File: src/rtl/alu_arbiter.sv
// alu_arbiter: shares one registered ALU between two valid/ready requesters.
//
// Round-robin arbitration picks a requester while idle. The chosen operands
// and opcode are registered onto the ALU inputs. The ALU has a one-clock
// registered latency, so its result is captured one cycle later. The result
// and flags then go back to the owner as a one-cycle response pulse.
//
// Ports:
//   clk, rst                    clock, synchronous active-high reset
//   req{0,1}_valid/_ready       request handshake (ready is combinational)
//   req{0,1}_op/_a/_b           requested opcode and operands
//   resp{0,1}_valid             one-cycle result pulse for the owner
//   resp_data/_carry/_zero      captured ALU result; held until the next capture
//   alu_a/alu_b/alu_op          registered drive to the ALU inputs
//   alu_result/_carry/_zero     ALU registered outputs
//   busy                        high while an operation is in flight
module alu_arbiter #(
  parameter int          N      = 8,
  parameter logic [3:0]  NOP_OP = 4'h0
) (
  input  logic         clk,
  input  logic         rst,
  input  logic         req0_valid,
  output logic         req0_ready,
  input  logic [3:0]   req0_op,
  input  logic [N-1:0] req0_a,
  input  logic [N-1:0] req0_b,
  input  logic         req1_valid,
  output logic         req1_ready,
  input  logic [3:0]   req1_op,
  input  logic [N-1:0] req1_a,
  input  logic [N-1:0] req1_b,
  output logic         resp0_valid,
  output logic         resp1_valid,
  output logic [N-1:0] resp_data,
  output logic         resp_carry,
  output logic         resp_zero,
  output logic [N-1:0] alu_a,
  output logic [N-1:0] alu_b,
  output logic [3:0]   alu_op,
  input  logic [N-1:0] alu_result,
  input  logic         alu_carry,
  input  logic         alu_zero,
  output logic         busy
);

  typedef enum logic [1:0] {
    IDLE,
    EXEC,
    CAPT
  } state_t;

  state_t state;
  logic   last_grant;
  logic   owner;

  logic   grant_valid;
  logic   grant_sel;

  // Contention goes to the requester that did not win last time.
  always_comb begin
    grant_valid = 1'b0;
    grant_sel   = 1'b0;
    if (req0_valid && req1_valid) begin
      grant_valid = 1'b1;
      grant_sel   = ~last_grant;
    end else if (req0_valid) begin
      grant_valid = 1'b1;
      grant_sel   = 1'b0;
    end else if (req1_valid) begin
      grant_valid = 1'b1;
      grant_sel   = 1'b1;
    end
  end

  assign req0_ready = (state == IDLE) && grant_valid && !grant_sel;
  assign req1_ready = (state == IDLE) && grant_valid &&  grant_sel;
  assign busy       = (state != IDLE);

  always_ff @(posedge clk) begin
    if (rst) begin
      state       <= IDLE;
      last_grant  <= 1'b1;
      owner       <= 1'b0;
      alu_a       <= '0;
      alu_b       <= '0;
      alu_op      <= NOP_OP;
      resp_data   <= '0;
      resp_carry  <= 1'b0;
      resp_zero   <= 1'b0;
      resp0_valid <= 1'b0;
      resp1_valid <= 1'b0;
    end else begin
      resp0_valid <= 1'b0;
      resp1_valid <= 1'b0;
      case (state)
        IDLE: begin
          if (grant_valid) begin
            if (grant_sel) begin
              alu_a  <= req1_a;
              alu_b  <= req1_b;
              alu_op <= req1_op;
            end else begin
              alu_a  <= req0_a;
              alu_b  <= req0_b;
              alu_op <= req0_op;
            end
            owner      <= grant_sel;
            last_grant <= grant_sel;
            state      <= EXEC;
          end else begin
            alu_op <= NOP_OP;
          end
        end
        // The ALU registers the held operands at the end of this cycle.
        EXEC: state <= CAPT;
        CAPT: begin
          resp_data   <= alu_result;
          resp_carry  <= alu_carry;
          resp_zero   <= alu_zero;
          resp0_valid <= ~owner;
          resp1_valid <= owner;
          alu_op      <= NOP_OP;
          state       <= IDLE;
        end
        default: state <= IDLE;
      endcase
    end
  end

endmodule
File: config.mk
export PLATFORM = ihp-sg13g2
export DESIGN_NAME = alu_arbiter
export DESIGN_NICKNAME = d
export VERILOG_FILES = /design/src/rtl/alu_arbiter.sv
export SDC_FILE = /design/constraint.sdc
export NUM_CORES = 1
export LEC_CHECK = 0
export BUFFER_PORTS_ARGS = -buffer_cell sg13g2_buf_4
export CAP_MARGIN = 40
export CORE_MARGIN = 20
export CORE_UTILIZATION = 52
export CTS_BUF_LIST = sg13g2_buf_16
export DETAILED_ROUTE_END_ITERATION = 10
export PLACE_DENSITY = 0.95
export SLEW_MARGIN = 20
export SYNTH_ARGS = -nofsm -noshare
export SYNTH_HDL_FRONTEND = slang
export SYNTH_SLANG_ARGS = --single-unit
export TNS_END_PERCENT = 100
File: constraint.sdc
create_clock -name clk -period 1.7 [get_ports clk]
set_input_delay 0.255 -clock clk [delete_from_list [all_inputs] [get_ports clk]]
set_output_delay 0.255 -clock clk [all_outputs]
set_load 0.01 [all_outputs]
==> results of run 1 <==
-- routing by layer --
layer,GRT usage,part of all wire,vias to the layer above
Metal5,0,0,-
Metal4,0.01160,0.076,0
Metal3,0.1294,0.37,99
Metal2,0.2727,0.55,867
Metal1,-,-,884
-- sequential cells by signal (all words and copies together) (netlist names) --
signal / flops
alu_b: 8
alu_a: 8
state: 2
resp_carry: 1
resp_data: 8
resp1_valid: 1
resp0_valid: 1
last_grant: 1
alu_op: 4
owner: 1
resp_zero: 1
-- critical path, delay by kind of cell --
kind | cells | cell delay [ns]
buf+inv | 3 | 0.37
simple gates | 3 | 0.41
-- area by class of cell --
type	instances	area, µm²
fillers	153	522.5
clock inverters	4	21.77
inverters	2	12.70
multi-input cells	124	1208
flip-flops and latches	36	1764
clock buffers	9	408.2
tie cells	36	261.3
repair buffers	103	1386
-- through the flow --
step / power, mW / cell area [µm²] / utilization / hold slack, ns
after floorplan: 1.402 / 3424 / - / 0.2493
after global placement: 1.556 / 4632 / 0.8294 / 0.2627
after detailed placement: 1.567 / 4632 / 0.8294 / 0.2747
after CTS: 2.659 / 5062 / 0.9064 / 0.2368
after global routing: 2.723 / 5062 / 0.9064 / 0.2397
final: 2.653 / 5062 / 0.9064 / 0.2477
-- cell usage after synthesis --
cell      instances
dfrbpq_1         36
a21oi_1          28
o21ai_1          27
nand2_1          21
nand3b_1         13
and2_1            5
buf_1             5
a21o_1            4
buf_8             4
mux2_1            4
a22oi_1           3
nand3_1           3
nor2_1            3
nor2_2            3
nor2b_1           3
and3_1            2
buf_2             2
buf_4             2
and3_2            1
inv_1             1
inv_2             1
nand2_2           1
nand2b_1          1
nand2b_2          1
nor3_1            1
tiehi             1
-- cell usage in the layout, fill, tap and decap left out --
cell type / netlist / final
tiehi: 1 / 36
nand2b_1: 1 / 1
nand2b_2: 1 / 1
nand2_1: 21 / 21
inv_2: 1 / 1
nor2_1: 3 / 3
nor2b_1: 3 / 3
a21oi_1: 28 / 28
dfrbpq_1: 36 / 36
nor2_2: 3 / 3
mux2_1: 4 / 4
and3_2: 1 / 1
nor3_1: 1 / 1
o21ai_1: 27 / 27
a21o_1: 4 / 4
nand2_2: 1 / 1
buf_4: 2 / 88
and2_1: 5 / 5
nand3_1: 3 / 3
nand3b_1: 13 / 13
inv_1: 1 / 5
buf_1: 5 / 15
buf_16: 0 / 9
and3_1: 2 / 2
a22oi_1: 3 / 3
-- final timing paths --
path	end	slack [ns]	startpoint	cells after the start
setup reg to reg	alu_a[4]	0.50	state[0]	7
setup / recovery	req0_ready	0.41	req1_valid	6
hold / removal	alu_a[6]	0.25	rst	2
hold reg to reg	resp0_valid	0.28	owner	1
-- cells by family after synthesis --
family / Yosys count
other cells: 1
compound gates: 62
buf+inv: 15
simple gates: 58
flops: 36
mux: 4
-- power by group --
part | switching [mW] | internal (mW) | total [mW]
Sequential | 0.0289 | 1.23 | 1.26
Combinational | 0.153 | 0.170 | 0.323
Clock | 0.298 | 0.775 | 1.07
Total | 0.480 | 2.17 | 2.65
==> run summary, run 1 <==
==============================================================================
Run status                                                           completed
Combined area of all synthesized cells                            0.003170 mm²
Synth Register Bits                                                         36
Final HPWL from detailed placement                                    6.668 mm
Area fraction in and, or, nand and nor cells after synthesis            0.1746
Setup tns final                                                           0 ns
Crit path max-delay cell type                                         nand2b_2
Crit path setup slack, layout                                        0.4082 ns
Cts repair resizes                                                           0
Post-layout min period                                                1.292 ns
Detailed-route vias per instance                                         5.892
Multiplexer area fraction after synthesis                              0.02290
Number of standard cells after synthesis                                   176
Aggregate global routing overflow                                            0
Worst IR drop on VDD                                                0.004399 V
Router iterations before antenna repair                                      4
Static Leak                                                           89.93 nW
Count of placed standard cells including taps                              301
Final hold vios                                                              0
Clock transition at path regs                                          0.02 ns
Highest fanout seen on the critical path                                     6
CP Data Arrival Time                                                   1.04 ns
Post-synth cell types                                                       26
H-tree Lvls                                                                  3
Share of the cycle needed by the critical path after routing            0.7599
Number of buffers inserted by hold repair at cts                             0
Nets@finish                                                                366
Share of synthesized area occupied by flip-flops and latches            0.5564
Tapcell count                                                                0
Power density normalized to cell area                             524.0 mW/mm²
Tightest Pin Transition                                              0.2036 ns
I/O pin count                                                               89
Max Freq                                                            0.7741 GHz
Sort of element at the start of the critical path                    input pin
Routed len/inst                                                       30.80 µm
Die height                                                            118.1 µm
Buffers from clock root to sink, at most                                     2
Layout Cells excl Fill                                                     314
Initial standard-cell utilization of the core                           0.5676
Area fraction in compound gates after synthesis                         0.1837
Length of routed Metal3 wiring                                        3.596 mm
Max-fanout violation count                                                   0
Final GP Congestion                                                     0.5536
XOR/XNOR share of the synthesized area                                       0
Crit end category                                                 primary output
Synth-to-Final Area Change                                              59.70%
Critical Path RT                                                       1.44 ns
Clock Root Buffer                                                       buf_16
Number of warnings printed during yosys synthesis                            1
Post-route DRC                                                               0
Ratio of cells with drive above 1 in the final layout                   0.3312
Number of global-route vias before repair                                 1808
Slew Limit Headroom                                                     0.9188
Port Buf Inserts                                                            88
Placeable Area                                                    0.005585 mm²
Hold Path Class                                                         in2reg
Place WS                                                             0.4649 ns
Number of clock buffers inserted by TritonCTS                                9
Pin count of the biggest net entering global routing                         9
Number of vias after detailed routing                                     1850
Slowest cell delay on critical path                                    0.19 ns
Clock Skews                                                        0.001616 ns
Number of slew-limit violations in the final report                          0
Share of the synthesized area in the top cell type                      0.5564
Kind of critical path                                                   in2out
Clock tree from TritonCTS                                                built
Top post-synthesis cells by area                                  dfrbpq_1, a21oi_1, o21ai_1
Die ar.                                                            0.01394 mm²
Number of antenna-violating nets in the routed design                        0
Buffers inserted during post-CTS setup optimization                          0
# Max-Cap Violations                                                         0
Synth area leader                                                     dfrbpq_1
Antenna diode count                                                          0
Main combinational cell family by area after synthesis            compound AO/OA/AOI/OAI gates
Clock Sink Count                                                            36
First DRT Iteration DRCs                                                   185
Routed wire length on Metal4                                            732 µm
Initial antenna violation count                                              0
Mean post-synth cell area                                            18.01 µm²
Total routing resource utilization after global routing                0.09832
Global-route wire length before repair                                14.20 mm
Drt total wl                                                          9.670 mm
Worst path cell trace                                             buf_4, buf_1, nor2_1, nand2b_2, nor2_1, buf_4
Final setup vio count                                                        0
Routed Metal2 length                                                  5.341 mm
Chip width                                                            118.1 µm
Floorplan row count                                                         19
Clock latency reported for the late side of the worst-skew pair        0.16 ns
Unrepaired setup endpoints after global routing                          false
==============================================================================
No activity file was read; power rests on OpenSTA's default activity.
==> run 2: changes to the inputs <==
--- a/config.mk
+++ b/config.mk
@@ -8,10 +8,10 @@
 export BUFFER_PORTS_ARGS = -buffer_cell sg13g2_buf_4
 export CAP_MARGIN = 40
 export CORE_MARGIN = 20
-export CORE_UTILIZATION = 52
+export CORE_UTILIZATION = 48
 export CTS_BUF_LIST = sg13g2_buf_16
 export DETAILED_ROUTE_END_ITERATION = 10
-export PLACE_DENSITY = 0.95
+export PLACE_DENSITY = 0.91
 export SLEW_MARGIN = 20
 export SYNTH_ARGS = -nofsm -noshare
 export SYNTH_HDL_FRONTEND = slang
==> constraint.sdc (replaced) <==
create_clock -name clk -period 1.3 [get_ports clk]
set_input_delay 0.195 -clock clk [delete_from_list [all_inputs] [get_ports clk]]
set_output_delay 0.195 -clock clk [all_outputs]
set_load 0.01 [all_outputs]
==> run summary, run 2 (same netlist as run 1, synthesis figures left out) <==
==============================================================================
Detailed-route vias per instance                                         5.251   -11%
Most frequent cells in the layout                                 buf_4, dfrbpq_1, tiehi
Kind of critical path                                                  reg2out
Sequential cell area                                              0.001764 mm²   unchanged
Number of clock buffers inserted by TritonCTS                                9   unchanged
Power density normalized to cell area                             676.8 mW/mm²   +29%
Chip width                                                            121.3 µm   +2.7%
Clock latency reported for the late side of the worst-skew pair        0.16 ns   about the same
Critical Path RT                                                       1.11 ns   -0.33 ns
# Max-Cap Violations                                                         0   unchanged
Ratio of cells with drive above 1 in the final layout                   0.3333   +0.002123
Initial standard-cell utilization of the core                           0.5199   -0.04764
Final hold vios                                                              0   unchanged
Initial antenna violation count                                              0   unchanged
Static Leak                                                           112.7 nW   +25%
Final HPWL from detailed placement                                    6.574 mm   -1.4%
Number of global-route vias before repair                                 1673   -7.5%
Tapcell count                                                                0   unchanged
Number of buffers inserted by hold repair at cts                             0   unchanged
Global-route wire length before repair                                12.48 mm   -12%
Clock Skews                                                        0.004775 ns   +0.003159 ns
Setup tns final                                                           0 ns   unchanged
Multi-input gate area                                             0.001208 mm²   unchanged
Fillers                                                                    236   +54%
CP Data Arrival Time                                                   0.91 ns   -0.13 ns
Routed len/inst                                                       26.59 µm   -14%
Port Buf Inserts                                                            88   unchanged
Number of antenna-violating nets in the routed design                        0   unchanged
Clock transition at path regs                                          0.02 ns   about the same
Hold Path Class                                                         in2reg
H-tree Lvls                                                                  3   unchanged
Antenna diode count                                                          0   unchanged
I/O pin count                                                               89   unchanged
Aggregate global routing overflow                                            0   unchanged
Total routing resource utilization after global routing                0.08294   -0.01539
Number of vias after detailed routing                                     1654   -11%
Run status                                                           completed
Max-fanout violation count                                                   0   unchanged
Die ar.                                                            0.01470 mm²   +5.5%
Slew Limit Headroom                                                     0.9206   +0.001774
Floorplan row count                                                         20   +1
Highest fanout seen on the critical path                                     8   +2
Largest registers                                                 alu_a: 8 flops, alu_b: 8 flops, resp_data: 8 flops
Total cell area at the placement stage                            0.004641 mm²   +0.20%
Final GP Congestion                                                     0.5502   -0.61%
Cts repair resizes                                                           0   unchanged
Place WS                                                             0.2769 ns   -0.1881 ns
Buffers from clock root to sink, at most                                     2   unchanged
Number of slew-limit violations in the final report                          0   unchanged
First DRT Iteration DRCs                                                   102   -45%
Final setup vio count                                                        0   unchanged
Buffers inserted during post-CTS setup optimization                          0   unchanged
Most common cell after layout, fill and taps aside                       buf_4
Max Freq                                                            0.9023 GHz
Clock tree from TritonCTS                                                built
Post-route DRC                                                               0   unchanged
Unrepaired setup endpoints after global routing                          false
Nets@finish                                                                367   +0.27%
Placeable Area                                                    0.006096 mm²   +9.2%
Post-layout min period                                                1.108 ns
Tightest Pin Transition                                              0.1992 ns   -0.004450 ns
Crit path setup slack, layout                                        0.1918 ns   -0.2164 ns
Synth-to-Final Area Change                                              59.99%
Pin count of the biggest net entering global routing                         9   unchanged
Clock Sink Count                                                            36   unchanged
Share of the cycle needed by the critical path after routing            0.8525
Crit end category                                                 primary output
Drt total wl                                                          8.376 mm   -13%
Clock Root Buffer                                                       buf_16
Post-Layout Inst Area                                             0.005071 mm²   +0.18%
Worst IR drop on VDD                                                0.006203 V   +41%
Router iterations before antenna repair                                      4   unchanged
Die height                                                            121.3 µm   +2.7%
Sort of element at the start of the critical path                    flip-flop
==============================================================================
run 2: cell types whose count changed in the layout (fill, tap and decap cells not counted), sizes merged:
cell	change
buf	+1
run 2: final timing paths:
path	from	endpoint	slack [ns]	depth (start not counted)
worst max-delay path	last_grant	req0_ready	0.19	5
worst min-delay path	rst	alu_a[6]	0.20	2
worst max register to register	state[1]	alu_a[5]	0.26	6
worst min register to register	owner	resp0_valid	0.28	1
run 2: where the power goes:
group | internal (mW) | switching [mW]
clock | 1.01 | 0.373
combinational | 0.223 | 0.184
sequential | 1.61 | 0.0339
total | 2.84 | 0.591
run 2: worst max-delay path, stage by stage (launching register included):
cell      delay (ns)
dfrbpq_1        0.20
nand2_2         0.09
and2_1          0.10
buf_1           0.15
nor2_1          0.09
buf_4           0.11
run 2: through the flow:
step	hold slack [ns]	instances	power, mW	util
final	0.1997	315	3.432	0.8318
after global routing	0.1884	315	3.542	0.8318
after CTS	0.1870	315	3.452	0.8318
after detailed placement	0.2662	302	2.050	0.7613
after global placement	0.2583	302	2.037	0.7613
after floorplan	0.2493	211	1.834	-
run 2: final cells by class:
class                      count  area share
timing repair buffer         104      0.2751
tie                           36     0.05152
clock inverter                 4    0.004293
inverter                       2    0.002504
clock buffer                   9     0.08050
sequential                    36      0.3478
multi-input combinational    124      0.2383
run 2: routing by layer:
layer | track usage | up-vias | wire, µm
Metal4 | 0.009214 | 0 | 484
Metal2 | 0.2346 | 725 | 4681
Metal5 | 0 | - | 0
Metal1 | - | 879 | -
Metal3 | 0.1057 | 50 | 3210
==> run 3: changes to the inputs <==
--- a/config.mk
+++ b/config.mk
@@ -7,7 +7,8 @@
 export LEC_CHECK = 0
 export BUFFER_PORTS_ARGS = -buffer_cell sg13g2_buf_4
 export CAP_MARGIN = 40
-export CORE_MARGIN = 20
+export CORE_ASPECT_RATIO = 0.8
+export CORE_MARGIN = 25
 export CORE_UTILIZATION = 48
 export CTS_BUF_LIST = sg13g2_buf_16
 export DETAILED_ROUTE_END_ITERATION = 10
==> run summary, run 3 (same netlist as run 1, synthesis figures left out) <==
==================================================================================
Post-route DRC                                                                   0   unchanged
Aggregate global routing overflow                                                0   unchanged
Synth-to-Final Area Change                                                  59.82%
Number of clock buffers inserted by TritonCTS                                    9   unchanged
Clock tree from TritonCTS                                                    built
Final HPWL from detailed placement                                        7.272 mm   +11%
Floorplan row count                                                             18   -10%
Tightest Pin Transition                                                  0.2001 ns   +0.0009441 ns
Number of vias after detailed routing                                         1748   +5.7%
Routed len/inst                                                           28.24 µm   +6.2%
Slowest cell delay on critical path                                        0.22 ns   +0.02 ns
Largest registers                                                     alu_a: 8 flops, alu_b: 8 flops, resp_data: 8 flops
Buffers from clock root to sink, at most                                         2   unchanged
CP Data Arrival Time                                                       1.13 ns   +0.22 ns
Switching share of total power                                              0.1737   +0.001628
Clock latency reported for the late side of the worst-skew pair            0.16 ns   about the same
Highest fanout seen on the critical path                                         8   unchanged
Power density normalized to cell area                                 678.6 mW/mm²   +0.28%
Total routing resource utilization after global routing                    0.07078   -0.01215
Clock Root Buffer                                                           buf_16
Family of cells with the greatest summed delay on the critical path   simple AND/OR/NAND/NOR gates
Setup tns final                                                               0 ns   unchanged
H-tree Lvls                                                                      3   unchanged
Number of antenna-violating nets in the routed design                            0   unchanged
Most frequent cells in the layout                                     buf_4, dfrbpq_1, tiehi
Tapcell count                                                                    0   unchanged
Buffers and inverters on the worst path                                          2   unchanged
Cell-internal power                                                       2.841 mW   about the same
Share of power burned in the clock network                                   0.404   about the same
Slew Limit Headroom                                                         0.9202   about the same
Chip width                                                                140.9 µm   +16%
Static Leak                                                               116.6 nW   +3.5%
Crit path max-delay cell type                                                buf_1
Sort of element at the start of the critical path                        flip-flop
Fillers                                                                        242   +2.5%
Placeable Area                                                        0.006140 mm²   +0.71%
Drt total wl                                                              8.866 mm   +5.9%
Detailed-route vias per instance                                             5.567   +6.0%
Part of the power in registers                                               0.477   about the same
Worst path cell trace                                                 nor2_2, inv_2, nor2_2, buf_1, o21ai_1, a21oi_1
Final setup vio count                                                            0   unchanged
First DRT Iteration DRCs                                                        99   -2.9%
Router iterations before antenna repair                                          4   unchanged
Crit end category                                                        flip-flop
Share of the cycle needed by the critical path after routing                0.8482   -0.004284
Antenna diode count                                                              0   unchanged
Number of slew-limit violations in the final report                              0   unchanged
Die ar.                                                                0.01728 mm²   +18%
Hold Path Class                                                             in2reg
# Max-Cap Violations                                                             0   unchanged
Nets@finish                                                                    366   -0.27%
Clock Skews                                                            0.002543 ns   -0.002232 ns
Net switching power                                                      0.5972 mW   +1.1%
Total power draw                                                          3.438 mW   +0.17%
Clock Sink Count                                                                36   unchanged
Pin count of the biggest net entering global routing                             9   unchanged
Kind of critical path                                                      reg2reg
Final GP Congestion                                                         0.5622   +2.2%
Initial antenna violation count                                                  0   unchanged
Final hold vios                                                                  0   unchanged
Buffers inserted during post-CTS setup optimization                              0   unchanged
Max-fanout violation count                                                       0   unchanged
Unrepaired setup endpoints after global routing                              false
Cts repair resizes                                                               0   unchanged
Initial standard-cell utilization of the core                               0.5163   -0.003688
Most common cell after layout, fill and taps aside                           buf_4
Number of buffers inserted by hold repair at cts                                 0   unchanged
Die height                                                                122.7 µm   +1.2%
Clock transition at path regs                                              0.02 ns   about the same
Ratio of cells with drive above 1 in the final layout                       0.3376   +0.004246
Post-layout min period                                                    1.103 ns   -0.005569 ns
Run status                                                               completed
Max Freq                                                                0.9069 GHz   +0.51%
I/O pin count                                                                   89   unchanged
Worst IR drop on VDD                                                     0.01024 V   +65%
Number of global-route vias before repair                                     1766   +5.6%
Cell mode on critical path                                                  nor2_2
Port Buf Inserts                                                                88   unchanged
Part of the total power dissipated in combinational logic                    0.118   about the same
Critical Path RT                                                           1.33 ns   +0.22 ns
Global-route wire length before repair                                    13.00 mm   +4.1%
==================================================================================
run 3: cell type report:
cell class / instances / area, µm² / share of cell area
clock buffer: 9 / 408.2 / 0.08059
timing repair buffer: 103 / 1390 / 0.2744
clock inverter: 4 / 21.77 / 0.004298
tie: 36 / 261.3 / 0.05158
inverter: 2 / 12.70 / 0.002507
multi-input combinational: 124 / 1208 / 0.2385
sequential: 36 / 1764 / 0.3481
run 3: worst paths after layout:
path | endpoint | slack, ns | cells after the start | from
max | alu_b[2] | 0.20 | 6 | state[1]
min | alu_a[6] | 0.19 | 2 | rst
max reg2reg | alu_b[2] | 0.20 | 6 | state[1]
min reg2reg | resp_data[2] | 0.30 | 2 | resp_data[2]
run 3: power groups by stage:
stage | clock network (mW) | logic (mW) | registers [mW]
CTS | 1.40 | 0.407 | 1.64
detailed placement | 0 | 0.403 | 1.65
finish | 1.39 | 0.407 | 1.64
global placement | 0 | 0.392 | 1.65
floorplan | 0 | 0.178 | 1.66
global route | 1.44 | 0.442 | 1.65
run 3: per-stage QoR:
stage / cell area (µm²) / worst slack (ns) / cells / hold WS (ns) / utilization
floorplan: 3424 / 0.4675 / 211 / 0.2493 / -
global placement: 4636 / 0.2894 / 301 / 0.2688 / 0.7550
detailed placement: 4636 / 0.2442 / 301 / 0.2758 / 0.7550
CTS: 5066 / 0.2171 / 314 / 0.1847 / 0.8251
global route: 5066 / 0.1232 / 314 / 0.1861 / 0.8251
finish: 5066 / 0.1973 / 314 / 0.1943 / 0.8251
run 3: routing by layer:
layer / up-vias / global-route usage / wire, µm
Metal4: 0 / 0 / 197
Metal3: 49 / 0.1032 / 3700
Metal2: 814 / 0.1887 / 4968
Metal1: 885 / - / -
Metal5: - / 0 / 0
